==> src/rtl/chime_seq.sv <==
// chime_seq: walking one-hot chime sequencer with a companion blink pattern.
// After a start request the block runs REPEATS passes of a one-hot pattern.
// Each pattern is held for DIV cycles. blink inverts at every step.
// Optional feature: define CHIME_SEQ_ABORT_EN to add the abort input.
//
// Ports
//   clk    : clock, all state updates on the rising edge
//   rst    : asynchronous active-high reset
//   abort  : (CHIME_SEQ_ABORT_EN only) cancels a running sequence
//   start  : level-sampled start request, honoured only in IDLE
//   mode   : 0 shift right, 1 shift left, 2 bounce, 3 treated as 0
//   walk   : one-hot walking pattern
//   blink  : all-bits-equal toggle pattern
//   busy   : high while the sequence runs
//   done   : one-cycle pulse when the sequence completes
module chime_seq #(
   parameter int unsigned WIDTH   = 4,
   parameter int unsigned REPEATS = 1,
   parameter int unsigned DIV     = 1
) (
   input  logic             clk,
   input  logic             rst,
`ifdef CHIME_SEQ_ABORT_EN
   input  logic             abort,
`endif
   input  logic             start,
   input  logic [1:0]       mode,
   output logic [WIDTH-1:0] walk,
   output logic [WIDTH-1:0] blink,
   output logic             busy,
   output logic             done
);

   localparam int unsigned HW = $clog2(DIV + 1);
   localparam int unsigned PW = 8;
   localparam logic [WIDTH-1:0] MSB_PAT = {1'b1, {(WIDTH-1){1'b0}}};
   localparam logic [HW-1:0]    HOLD_LAST = HW'(DIV - 1);
   localparam logic [PW:0]      REP_LIM = (PW+1)'(REPEATS);

   typedef enum logic [1:0] {IDLE, RUN, FIN} state_t;

   state_t           state, state_nxt;
   logic [WIDTH-1:0] walk_nxt, blink_nxt, step_pat;
   logic             busy_nxt, done_nxt;
   logic [HW-1:0]    hold_cnt, hold_nxt;
   logic [PW-1:0]    pass_cnt, pass_nxt;
   logic [1:0]       mode_q, mode_nxt, mode_norm;
   logic             dir_up, dir_nxt, step_dir;
   logic             pass_end, abort_hit;

`ifdef CHIME_SEQ_ABORT_EN
   assign abort_hit = abort;
`else
   assign abort_hit = 1'b0;
`endif

   // Reserved mode 3 folds onto mode 0 at capture time.
   assign mode_norm = (mode == 2'd3) ? 2'd0 : mode;

   function automatic logic [WIDTH-1:0] init_pat(input logic [1:0] m);
      return (m == 2'd1) ? WIDTH'(1) : MSB_PAT;
   endfunction

   // Pattern that would follow the current one, and bounce direction after it.
   always_comb begin
      step_pat = '0;
      step_dir = dir_up;
      case (mode_q)
         2'd1: step_pat = walk << 1;
         2'd2: begin
            if (dir_up) begin
               step_pat = walk << 1;
            end else if (walk[0]) begin
               step_pat = walk << 1;
               step_dir = 1'b1;
            end else begin
               step_pat = walk >> 1;
            end
         end
         default: step_pat = walk >> 1;
      endcase
   end

   // Shift passes end on the all-zero pattern; a bounce pass ends just before
   // it would revisit the MSB.
   assign pass_end = (mode_q == 2'd2) ? (step_pat == MSB_PAT) : (walk == '0);

   // Next-state and registered-output logic.
   always_comb begin
      state_nxt = state;
      walk_nxt  = walk;
      blink_nxt = blink;
      hold_nxt  = hold_cnt;
      pass_nxt  = pass_cnt;
      mode_nxt  = mode_q;
      dir_nxt   = dir_up;
      busy_nxt  = 1'b0;
      done_nxt  = 1'b0;
      case (state)
         IDLE: begin
            walk_nxt  = '0;
            blink_nxt = '0;
            hold_nxt  = '0;
            pass_nxt  = '0;
            if (start) begin
               state_nxt = RUN;
               mode_nxt  = mode_norm;
               walk_nxt  = init_pat(mode_norm);
               dir_nxt   = 1'b0;
               busy_nxt  = 1'b1;
            end
         end
         RUN: begin
            busy_nxt = 1'b1;
            if (abort_hit) begin
               state_nxt = IDLE;
               walk_nxt  = '0;
               blink_nxt = '0;
               hold_nxt  = '0;
               pass_nxt  = '0;
               busy_nxt  = 1'b0;
            end else if (hold_cnt == HOLD_LAST) begin
               hold_nxt  = '0;
               blink_nxt = ~blink;
               if (!pass_end) begin
                  walk_nxt = step_pat;
                  dir_nxt  = step_dir;
               end else if (({1'b0, pass_cnt} + 9'd1) < REP_LIM) begin
                  walk_nxt = init_pat(mode_q);
                  dir_nxt  = 1'b0;
                  pass_nxt = pass_cnt + 8'd1;
               end else begin
                  state_nxt = FIN;
                  walk_nxt  = '0;
                  blink_nxt = '0;
                  pass_nxt  = '0;
                  busy_nxt  = 1'b0;
                  done_nxt  = 1'b1;
               end
            end else begin
               hold_nxt = hold_cnt + HW'(1);
            end
         end
         FIN: begin
            state_nxt = IDLE;
            walk_nxt  = '0;
            blink_nxt = '0;
         end
         default: begin
            state_nxt = IDLE;
            walk_nxt  = '0;
            blink_nxt = '0;
         end
      endcase
   end

   // State and output registers.
   always_ff @(posedge clk or posedge rst) begin
      if (rst) begin
         state    <= IDLE;
         walk     <= '0;
         blink    <= '0;
         busy     <= 1'b0;
         done     <= 1'b0;
         hold_cnt <= '0;
         pass_cnt <= '0;
         mode_q   <= 2'd0;
         dir_up   <= 1'b0;
      end else begin
         state    <= state_nxt;
         walk     <= walk_nxt;
         blink    <= blink_nxt;
         busy     <= busy_nxt;
         done     <= done_nxt;
         hold_cnt <= hold_nxt;
         pass_cnt <= pass_nxt;
         mode_q   <= mode_nxt;
         dir_up   <= dir_nxt;
      end
   end

endmodule

==> config.mk <==
export PLATFORM = ihp-sg13g2
export DESIGN_NAME = chime_seq
export DESIGN_NICKNAME = d
export VERILOG_FILES = /design/src/rtl/chime_seq.sv
export SDC_FILE = /design/constraint.sdc
export NUM_CORES = 1
export LEC_CHECK = 0
export BUFFER_PORTS_ARGS = -buffer_cell sg13g2_buf_2
export CAP_MARGIN = 30
export CORE_AREA = 18 18 81 84
export DETAILED_ROUTE_END_ITERATION = 16
export DIE_AREA = 0 0 99 102
export HOLD_SLACK_MARGIN = 0.03
export PLACE_DENSITY = 0.49
export SETUP_SLACK_MARGIN = 0.15
export SKIP_CTS_REPAIR_TIMING = 1
export SLEW_MARGIN = 20
export SYNTH_ARGS = -nofsm -noshare
export SYNTH_HDL_FRONTEND = slang
export SYNTH_SLANG_ARGS = --single-unit
==> constraint.sdc <==
create_clock -name clk -period 1.3 [get_ports clk]
set_input_delay 0.325 -clock clk [delete_from_list [all_inputs] [get_ports clk]]
set_output_delay 0.325 -clock clk [all_outputs]
set_load 0.05 [all_outputs]
### Yosys cells after proc, flatten, opt, wreduce, memory -nomap -nowiden

Index checks and enable logic that the tools add are counted.

* input port bits: 5
* flip-flop bits (word level): 24

* reductions and logical operators: 7
* multiplexer cells: 44
* magnitude comparators: 1
* $add $sub $neg: 3
* bitwise operators: 1
* equal/unequal tests: 12

Operators with widths (number)
* $mux 4: 12
* $mux 8: 3
* $mux 1: 17
* $pmux 4 s2: 2
* $pmux 8 s2: 1
* $mux 2: 5
* $add 8x1->9 const B: 1
* $lt 9x1->1 const B: 1
* $add 8x1->8 const B: 1
* $ne 2x2->1 const B: 4
* $eq 2x1->1 const B: 3
* $ne 3x3->1 const B: 2
* $pmux 1 s2: 3
* $reduce_and 5->1: 1
* $eq 2x2->1 const B: 2
* $eq 4x4->1 const B: 1
* $logic_not 4->1: 1
* $not 4->4: 1
* $pmux 2 s2: 1
* $reduce_and 4->1: 1
* $reduce_and 3->1: 1
* $logic_not 2->1: 1
* $reduce_and 2->1: 1
* $reduce_bool 2->1: 1
* $add 1x1->1 const B: 1

### Longest topological paths before layout

Gate-level depths: netlist (run 1).

* word-level depth: 8
* depth in mapped cells: 4
* gate-level depth less buffers: 4

### Worst setup path after synthesis (run 1)

Ideal clock, no wire load.

* path type: reg2reg
* from: reg walk[2]
* to: reg walk[3]
* path slack: 326 ps
* data arrival time: 846 ps
* library setup time: 128 ps
* cell stages (with the launch flop): 5
* cells stage by stage: dfrbpq_1 -> or2_1 -> mux2_2 -> o21ai_1 -> o21ai_1

* cells in the longest elaborated chain, start to end: 8

RTL lines
* from (decl): RTL line 28 `output logic [WIDTH-1:0] walk,`
* from (signal assigned): RTL line 171 `walk <= walk_nxt;`
* $mux 4: RTL line 73 `end else if (walk[0]) begin`
* $mux 4: RTL line 71 `if (dir_up) begin`
* $pmux 4 s2: RTL line 68 `case (mode_q)`
* $eq 4x4->1: RTL line 86 `assign pass_end = (mode_q == 2'd2) ? (step_pat == MSB_PAT) : (walk == '0);`
* $mux 1: RTL line 86
* $mux 4 *: RTL line 125 `if (!pass_end) begin`
* $mux 4 *: RTL line 122 `end else if (hold_cnt == HOLD_LAST) begin`
* $pmux 4 s2 *: RTL line 99 `case (state)`
* via walk_nxt[3]: RTL line 43 `logic [WIDTH-1:0] walk_nxt, blink_nxt, step_pat;`

Mark *: on every way through the listed nets, which the timed path passes. The rest lies on a longest branch. The select of a mux whose other input is x is not followed.
A chain may end at the register's enable or synchronous reset.

### Final worst setup path (run 1)

* from: reg mode_q[1]
* to: reg walk[2]

* cells in the longest elaborated chain, start to end: 7

RTL lines
* from (decl): RTL line 47 `logic [1:0] mode_q, mode_nxt, mode_norm;`
* from (signal assigned): RTL line 177 `mode_q <= mode_nxt;`
* $eq 2x2->1 / $eq 2x1->1 (equally long branches): RTL line 68, 86
* $pmux 4 s2: RTL line 68
* $eq 4x4->1: RTL line 86
* $mux 1: RTL line 86
* $mux 4 *: RTL line 125
* $mux 4 *: RTL line 122
* $pmux 4 s2 *: RTL line 99
* via walk_nxt[2]: RTL line 43

Marks and branches as above.

==> flow_metrics.env, run 1 <==
export IMPL_nets=90
export IMPL_worstPathMaxFanout=4
export IMPL_grt_ovfl_total=0
export IMPL_status="finished clean"
export IMPL_routed_wirelength_microns=1880
export IMPL_syn_avg_cell_area_sq_um=18.9
export IMPL_yosys_area_top_type="dfrbpq_1"
export IMPL_drc=0
export IMPL_core_sq_um=4010
export IMPL_worstReg2RegStart="mode_q[1]$_DFFE_PP0P_"
export IMPL_p_leak_nw=167
export IMPL_tightest_slew_ns=0.224
export IMPL_die_x_microns=99
export IMPL_root_buffer="buf_2"
export IMPL_final_cell_mix="buf_2, dfrbpq_1, nor2_1"
export IMPL_diodes=0
export IMPL_p_per_area_nw_per_um2=1160
export IMPL_fin_hold_ws_ns=0.256
export IMPL_final_hold_violation_count=0
export IMPL_finalSetupViolCount=0
export IMPL_synth_cell_types=15
export IMPL_rsz0062_at_grt="false"
export IMPL_fin_cells=84
export IMPL_nWellTaps=0
export IMPL_cp_data_required_time_ns=1.37
export IMPL_r2r_cells=4
export IMPL_fmax_ghz=1.07
export IMPL_whs_endpoint="blink[0]$_DFF_PP0_"
export IMPL_cp_arrival_ns=1.01
export IMPL_synth_top_area_share_pct=62.6
export IMPL_num_io_pins=15
export IMPL_pre_cts_ws_ns=0.329
export IMPL_ys_ff_latch=15
export IMPL_final_common_cell="buf_2"
export IMPL_rows=17
export IMPL_clkLatencyLatePin_ns=0.18
export IMPL_synth_area_sq_um=1170
export IMPL_synth_cells=62
export IMPL_start_kind="register"
export IMPL_dpl_cell_count=78
export IMPL_synth_sequential_area_ratio_pct=62.6
export IMPL_tns_ns=0
export IMPL_fillCellCount=280
export IMPL_drtIter0Drc=25
export IMPL_grt_pass1_wl_microns=2970
export IMPL_maxSlewViolCount=0
export IMPL_grt_use_total_pct=2.99
export IMPL_min_path_type="register to register"
export IMPL_viasPerCell=5.50
export IMPL_die_area_sq_um=10100
export IMPL_antenna_found_initial=0
export IMPL_skew_ns=0.00347
export IMPL_layout_drive_gt1_share_pct=25.0
export IMPL_ir_worst_vdd_mv=5.19
export IMPL_crit_type="register to register"
export IMPL_vias=462
export IMPL_layout_setup_ws_ns=0.365
export IMPL_wl_per_cell_microns=22.4
export IMPL_syn_num_nets=67
export IMPL_hold_start="blink[0]$_DFF_PP0_"
export IMPL_reg2reg_slack_ns=0.37
export IMPL_start_util_pct=29.3
export IMPL_dr_pass1_iters=2
export IMPL_relSlewSlack_pct=91.1
export IMPL_gp_congestion=0.463
export IMPL_r2r_end="walk[2]$_DFF_PP0_"
export IMPL_yosys_top_cells_area="dfrbpq_1, nor2_1, mux2_1"
export IMPL_fanout_violations=0
export IMPL_clock_sinks=15
export IMPL_whs_path_depth=1
export IMPL_fin_crit_sh_pct=71.9
export IMPL_dp_hpwl_microns=1530
export IMPL_io_buffers=14
export IMPL_cap_violations=0
export IMPL_cts_tree="done"
export IMPL_cts_max_path_buffers=2
export IMPL_ys_warn_count=1
export IMPL_fin_util_pct=34.1
export IMPL_path_clk_slew_ns=0.05
export IMPL_fin_crit_ns=0.935
export IMPL_syn_to_final_growth_pct=16.5
export IMPL_numCtsBuffers=5
export IMPL_die_y_microns=102
export IMPL_ctsHtreeMaxLevel=2
export IMPL_grt_max_degree=8
export IMPL_end_kind="register"
export IMPL_grt_pass1_vias=479
export IMPL_postRouteAntennaNets=0
[synthesized netlist by cell type]
| master | count |
|---|---|
| or2_1 | 3 |
| o21ai_1 | 4 |
| mux2_2 | 1 |
| nand3_1 | 1 |
| mux2_1 | 3 |
| nand2b_1 | 4 |
| dfrbpq_1 | 15 |
| a21o_1 | 1 |
| nor2b_1 | 6 |
| nor3_1 | 5 |
| inv_1 | 2 |
| nor2_1 | 8 |
| a21oi_1 | 4 |
| nand2_1 | 4 |
| and2_1 | 1 |
[worst max-delay path by stage]
stage	startpoint	endpoint	cells after the start
floorplan	walk[2]$_DFF_PP0_	walk[3]$_DFF_PP0_	4
global placement	start	mode_q[0]$_DFFE_PP0P_	4
detailed placement	mode[0]	walk[0]$_DFF_PP0_	5
CTS	mode_q[1]$_DFFE_PP0P_	walk[2]$_DFF_PP0_	4
global route	mode_q[1]$_DFFE_PP0P_	walk[2]$_DFF_PP0_	4
finish	mode_q[1]$_DFFE_PP0P_	walk[2]$_DFF_PP0_	4
[state kept, by name, summed over array words and instances, names as in the netlist]
signal  count
dir_up      1
busy        1
done        1
state       2
blink       4
walk        4
mode_q      2
[cell families (layout without fill, tap and decap cells)]
family	count (synthesis)	in the layout	synth area share [%]
mux	4	4	6.34
compound gates	9	9	7.26
buf+inv	2	24	0.927
flops	15	15	62.6
simple gates	32	32	22.9
[final cells by class]
type	count	area (sq um)	share of cell area, %
Sequential cell	15	735	53.7
Clock buffer	5	45.4	3.32
Inverter	2	10.9	0.796
Clock inverter	1	5.44	0.398
Timing Repair Buffer	16	143	10.5
Multi-Input combinational cell	45	428	31.3
[worst max-delay path, stage by stage (launching register included)]
cell	delay (ns)
dfrbpq_1	0.21
nor2b_1	0.19
a21o_1	0.19
mux2_1	0.17
and2_1	0.07
[power by group]
part | internal (mW) | switching, mW
Clock | 0.0779 | 0.0951
Sequential | 0.846 | 0.0710
Combinational | 0.181 | 0.321
[routing by layer]
metal   vias to the layer above  wire (microns)  track usage [%]
Metal3                        0             775             4.38
Metal5                        -               0                0
Metal4                        0               0                0
Metal1                      265               -                -
Metal2                      197            1100             7.95
[through the flow]
| stage | instance area, sq um | total power, mW |
|---|---|---|
| floorplan | 1170 | 1.29 |
| global placement | 1320 | 1.44 |
| detailed placement | 1320 | 1.44 |
| CTS | 1370 | 1.61 |
| global route | 1370 | 1.67 |
| finish | 1370 | 1.59 |
(Power assumes the default switching activity.)
==> run 2: changes to the inputs <==
Settings changed: PLACE_DENSITY 0.49 to 0.51.
Clock period 1.3 ns to 0.8 ns, I/O delays scaled along.
==> flow_metrics.env, run 2 (same netlist as run 1, synthesis figures left out) <==
export IMPL_status="finished, violations left"
export IMPL_violations="setup timing"
export IMPL_relSlewSlack_pct=90.5
export IMPL_cp_top_family="simple AND/OR/NAND/NOR gates"
export IMPL_num_io_pins=15
export IMPL_root_buffer="buf_2"
export IMPL_cts_max_path_buffers=2
export IMPL_layout_drive_gt1_share_pct=41.7
export IMPL_die_x_microns=99
export IMPL_cp_data_required_time_ns=0.87
export IMPL_cp_slowest_cell="nor3_1"
export IMPL_die_area_sq_um=10100
export IMPL_clkLatencyLatePin_ns=0.19
export IMPL_ir_worst_vdd_mv=9.11
export IMPL_gp_congestion=0.473
export IMPL_layout_setup_ws_ns=-0.0689
export IMPL_cap_violations=0
export IMPL_vias=555
export IMPL_fmax_ghz=1.15
export IMPL_fanout_violations=0
export IMPL_fillCellCount=246
export IMPL_numCtsBuffers=5
export IMPL_final_hold_violation_count=0
export IMPL_diodes=0
export IMPL_dpl_cell_count=95
export IMPL_ctsHtreeMaxLevel=2
export IMPL_final_cell_mix="buf_2, buf_1, buf_8"
export IMPL_viasPerCell=5.14
export IMPL_dp_hpwl_microns=1660
export IMPL_fin_crit_ns=0.869
export IMPL_slowest_delay_ns=0.21
export IMPL_grt_use_total_pct=3.40
export IMPL_grt_pass1_vias=564
export IMPL_p_leak_nw=150
export IMPL_start_kind="register"
export IMPL_min_path_type="input port to register"
export IMPL_drtIter0Drc=18
export IMPL_cpMostUsedCell="nor3_1"
export IMPL_dr_pass1_iters=4
export IMPL_grt_pass1_wl_microns=3460
export IMPL_routed_wirelength_microns=2160
export IMPL_finalSetupViolCount=5
export IMPL_path_cells="nand2b_1 -> mux2_2 -> nor3_1 -> nor3_1"
export IMPL_critPathBufInv=0
export IMPL_reg2reg_slack_ns=-0.07
export IMPL_rows=17
export IMPL_grt_max_degree=9
export IMPL_rsz0062_at_grt="true"
export IMPL_fin_cells=108
export IMPL_postRouteAntennaNets=0
export IMPL_syn_to_final_growth_pct=56.1
export IMPL_maxSlewViolCount=0
export IMPL_fin_crit_sh_pct=109
export IMPL_tightest_slew_ns=0.238
export IMPL_cp_arrival_ns=0.94
export IMPL_wl_per_cell_microns=20.0
export IMPL_nWellTaps=0
export IMPL_p_per_area_nw_per_um2=1760
export IMPL_fin_hold_ws_ns=0.227
export IMPL_worstPathMaxFanout=3
export IMPL_crit_type="register to register"
export IMPL_tns_ns=-0.167
export IMPL_start_util_pct=29.3
export IMPL_nets=112
export IMPL_io_buffers=14
export IMPL_clock_sinks=15
export IMPL_skew_ns=0.00495
export IMPL_largestRegisters="blink (4), walk (4)"
export IMPL_die_y_microns=102
export IMPL_drc=0
export IMPL_core_sq_um=4010
export IMPL_antenna_found_initial=0
export IMPL_pre_cts_ws_ns=-0.0332
export IMPL_cts_tree="done"
export IMPL_end_kind="register"
export IMPL_path_clk_slew_ns=0.05
export IMPL_grt_ovfl_total=0
run 2: cell types whose count changed in the layout (fill, tap and decap cells not counted), sizes merged:
cell,previous run,this run
buf,21,45
run 2: path summary, 6_finish.rpt:
kind | endpoint | startpoint | cells after the start
setup / recovery | state[0]$_DFFE_PP0P_ | mode_q[0]$_DFFE_PP0P_ | 4
hold / removal | mode_q[1]$_DFFE_PP0P_ | mode[0] | 3
setup reg to reg | state[0]$_DFFE_PP0P_ | mode_q[0]$_DFFE_PP0P_ | 4
hold reg to reg | blink[2]$_DFF_PP0_ | blink[2]$_DFF_PP0_ | 1
max in group asynchronous | mode_q[0]$_DFFE_PP0P_ | rst | 3
min in group asynchronous | blink[2]$_DFF_PP0_ | rst | 2
run 2: final cells by class:
type                       count  area [sq um]  area share [%]
sequential                    15           751            41.0
timing repair buffer          38           552            30.1
multi-input combinational     45           454            24.8
clock buffer                   7          59.9            3.27
inverter                       2          10.9           0.594
clock inverter                 1          5.44           0.297
run 2: report_power, final:
part | total (mW) | switching [mW] | internal (mW)
clock | 0.330 | 0.175 | 0.155
sequential | 1.53 | 0.122 | 1.40
combinational | 1.36 | 0.634 | 0.726
total | 3.22 | 0.931 | 2.29
run 2: stage by stage:
step           area, sq um  total power, mW  utilization, %
3_3_place_gp          1480             2.48            36.8
5_1_grt               1830             3.38            45.7
4_1_cts               1540             2.81            38.4
2_1_floorplan         1190             2.12               -
6_report              1830             3.22            45.7
3_5_place_dp          1480             2.48            36.8
run 2: worst min-delay path, delay by kind of cell:
kind	cells	cell delay [ns]
simple gates	1	0.03
mux	1	0.10
buf+inv	1	0.06
run 2: layer usage:
layer | share of wire (%) | track usage, % | routed length (microns) | vias to the layer above
Metal2 | 59 | 9.45 | 1270 | 243
Metal1 | - | - | - | 308
Metal3 | 39 | 4.65 | 837 | 4
Metal5 | 0 | 0 | 0 | -
Metal4 | 2.3 | 0 | 50 | 0
==> run 3: changes to the inputs <==
Settings changed: CORE_AREA 18 18 81 84 to 25 25 88 91, DIE_AREA 0 0 99 102 to 0 0 113 116, REMOVE_ABC_BUFFERS from default to 1.
==> flow_metrics.env, run 3 (same netlist as run 1, synthesis figures left out) <==
export IMPL_reg2reg_slack_ns=-0.03
export IMPL_grt_ovfl_total=0
export IMPL_slowest_delay_ns=0.21
export IMPL_wl_metal2_microns=1340
export IMPL_cp_arrival_ns=0.63
export IMPL_p_int_mw=2.27
export IMPL_p_total_mw=3.22
export IMPL_viasPerCell=4.95
export IMPL_clkLatencyLatePin_ns=0.19
export IMPL_layout_setup_ws_ns=-0.0305
export IMPL_die_y_microns=116
export IMPL_fin_crit_ns=0.830
export IMPL_path_cells="buf_1 -> buf_2 -> buf_8"
export IMPL_end_kind="primary output"
export IMPL_gp_congestion=0.491
export IMPL_drtIter0Drc=19
export IMPL_die_x_microns=113
export IMPL_wl_per_cell_microns=21.9
export IMPL_p_leak_nw=151
export IMPL_rows=17
export IMPL_nets=116
export IMPL_ctsHtreeMaxLevel=2
export IMPL_worstPathMaxFanout=4
export IMPL_grt_pass1_vias=584
export IMPL_num_io_pins=15
export IMPL_placed_cell_area_sq_um=1470
export IMPL_crit_type="register to primary output"
export IMPL_start_util_pct=29.3
export IMPL_topRoutingLayerUsed="Metal4"
export IMPL_final_hold_violation_count=0
export IMPL_rsz0062_at_grt="true"
export IMPL_layout_drive_gt1_share_pct=41.8
export IMPL_wl_metal4_microns=9
export IMPL_fin_cells=110
export IMPL_whs_path_depth=3
export IMPL_numCtsBuffers=5
export IMPL_clock_sinks=15
export IMPL_cp_data_required_time_ns=0.60
export IMPL_largestRegisters="blink (4), walk (4)"
export IMPL_cap_violations=0
export IMPL_vias=544
export IMPL_p_per_area_nw_per_um2=1740
export IMPL_root_buffer="buf_2"
export IMPL_routed_wirelength_microns=2410
export IMPL_r2r_cells=5
export IMPL_skew_ns=0.0145
export IMPL_final_cell_mix="buf_1, buf_2, buf_8"
export IMPL_wl_metal3_microns=1060
export IMPL_tightest_slew_ns=0.144
export IMPL_core_sq_um=4010
export IMPL_fmax_ghz=1.20
export IMPL_grt_pass1_wl_microns=3610
export IMPL_finalSetupViolCount=12
export IMPL_status="finished, violations left"
export IMPL_dp_hpwl_microns=1800
export IMPL_dpl_cell_count=98
export IMPL_io_buffers=14
export IMPL_min_path_type="input port to register"
export IMPL_cp_slowest_cell="dfrbpq_2"
export IMPL_syn_to_final_growth_pct=57.3
export IMPL_drc=0
export IMPL_clkPwrFrac_pct=9.4
export IMPL_grt_max_degree=9
export IMPL_die_area_sq_um=13100
export IMPL_final_common_cell="buf_1"
export IMPL_antenna_found_initial=0
export IMPL_dr_pass1_iters=2
export IMPL_seq_power_share_pct=47.2
export IMPL_fanout_violations=0
export IMPL_diodes=0
export IMPL_fin_crit_sh_pct=104
export IMPL_critPathBufInv=3
export IMPL_combPwrFrac_pct=43.4
export IMPL_final_area_sq_um=1850
export IMPL_cts_max_path_buffers=2
export IMPL_nWellTaps=0
export IMPL_relSlewSlack_pct=94.3
export IMPL_pre_cts_ws_ns=-0.0307
export IMPL_switching_power_mw=0.951
export IMPL_grt_use_total_pct=2.70
export IMPL_maxSlewViolCount=0
export IMPL_path_clk_slew_ns=0.06
export IMPL_cp_top_family="buffers and inverters"
export IMPL_fillCellCount=242
export IMPL_violations="setup timing"
export IMPL_swShare_pct=29.6
export IMPL_ir_worst_vdd_mv=8.17
export IMPL_postRouteAntennaNets=0
export IMPL_tns_ns=-0.144
export IMPL_cts_tree="done"
export IMPL_start_kind="register"
export IMPL_cp_depth=3
-- run 3: worst paths after layout --
check	startpoint	end
setup reg to reg	walk[2]$_DFF_PP0_	walk[3]$_DFF_PP0_
max in group asynchronous	rst	walk[3]$_DFF_PP0_
hold reg to reg	blink[0]$_DFF_PP0_	blink[0]$_DFF_PP0_
hold / removal	mode[0]	mode_q[1]$_DFFE_PP0P_
min in group asynchronous	rst	blink[2]$_DFF_PP0_
setup / recovery	walk[2]$_DFF_PP0_	walk[2]
-- run 3: worst register-to-register path, stage delays in order, from the launching register on --
cell	delay (ns)
dfrbpq_2	0.20
or2_1	0.10
mux2_2	0.14
o21ai_1	0.09
buf_2	0.11
o21ai_1	0.05
-- run 3: metal layers --
metal / global-route usage [%] / up-vias
Metal1: - / 315
Metal2: 6.68 / 227
Metal3: 4.34 / 2
Metal4: 0 / 0
Metal5: 0 / -
-- run 3: metrics by stage --
step           utilization [%]  hold slack, ns
6_report                  46.1           0.236
5_1_grt                   46.1           0.228
4_1_cts                   38.0           0.229
3_5_place_dp              36.7           0.244
3_3_place_gp              36.7           0.244
2_1_floorplan                -           0.282
-- run 3: power groups by stage --
stage                     sequential, mW  clock (mW)  combinational (mW)
after floorplan                     1.76           0               0.334
after global placement              1.48           0               0.999
after detailed placement            1.48           0               0.995
after CTS                           1.46       0.309                1.00
after global routing                1.54       0.344                1.49
final                               1.52       0.302                1.40
-- run 3: final cells by class --
type | instances | area (sq um) | share of cell area, %
sequential | 15 | 751 | 40.7
timing repair buffer | 42 | 572 | 30.9
multi-input combinational | 45 | 463 | 25.0
clock buffer | 5 | 45.4 | 2.46
inverter | 2 | 10.9 | 0.589
clock inverter | 1 | 5.44 | 0.295
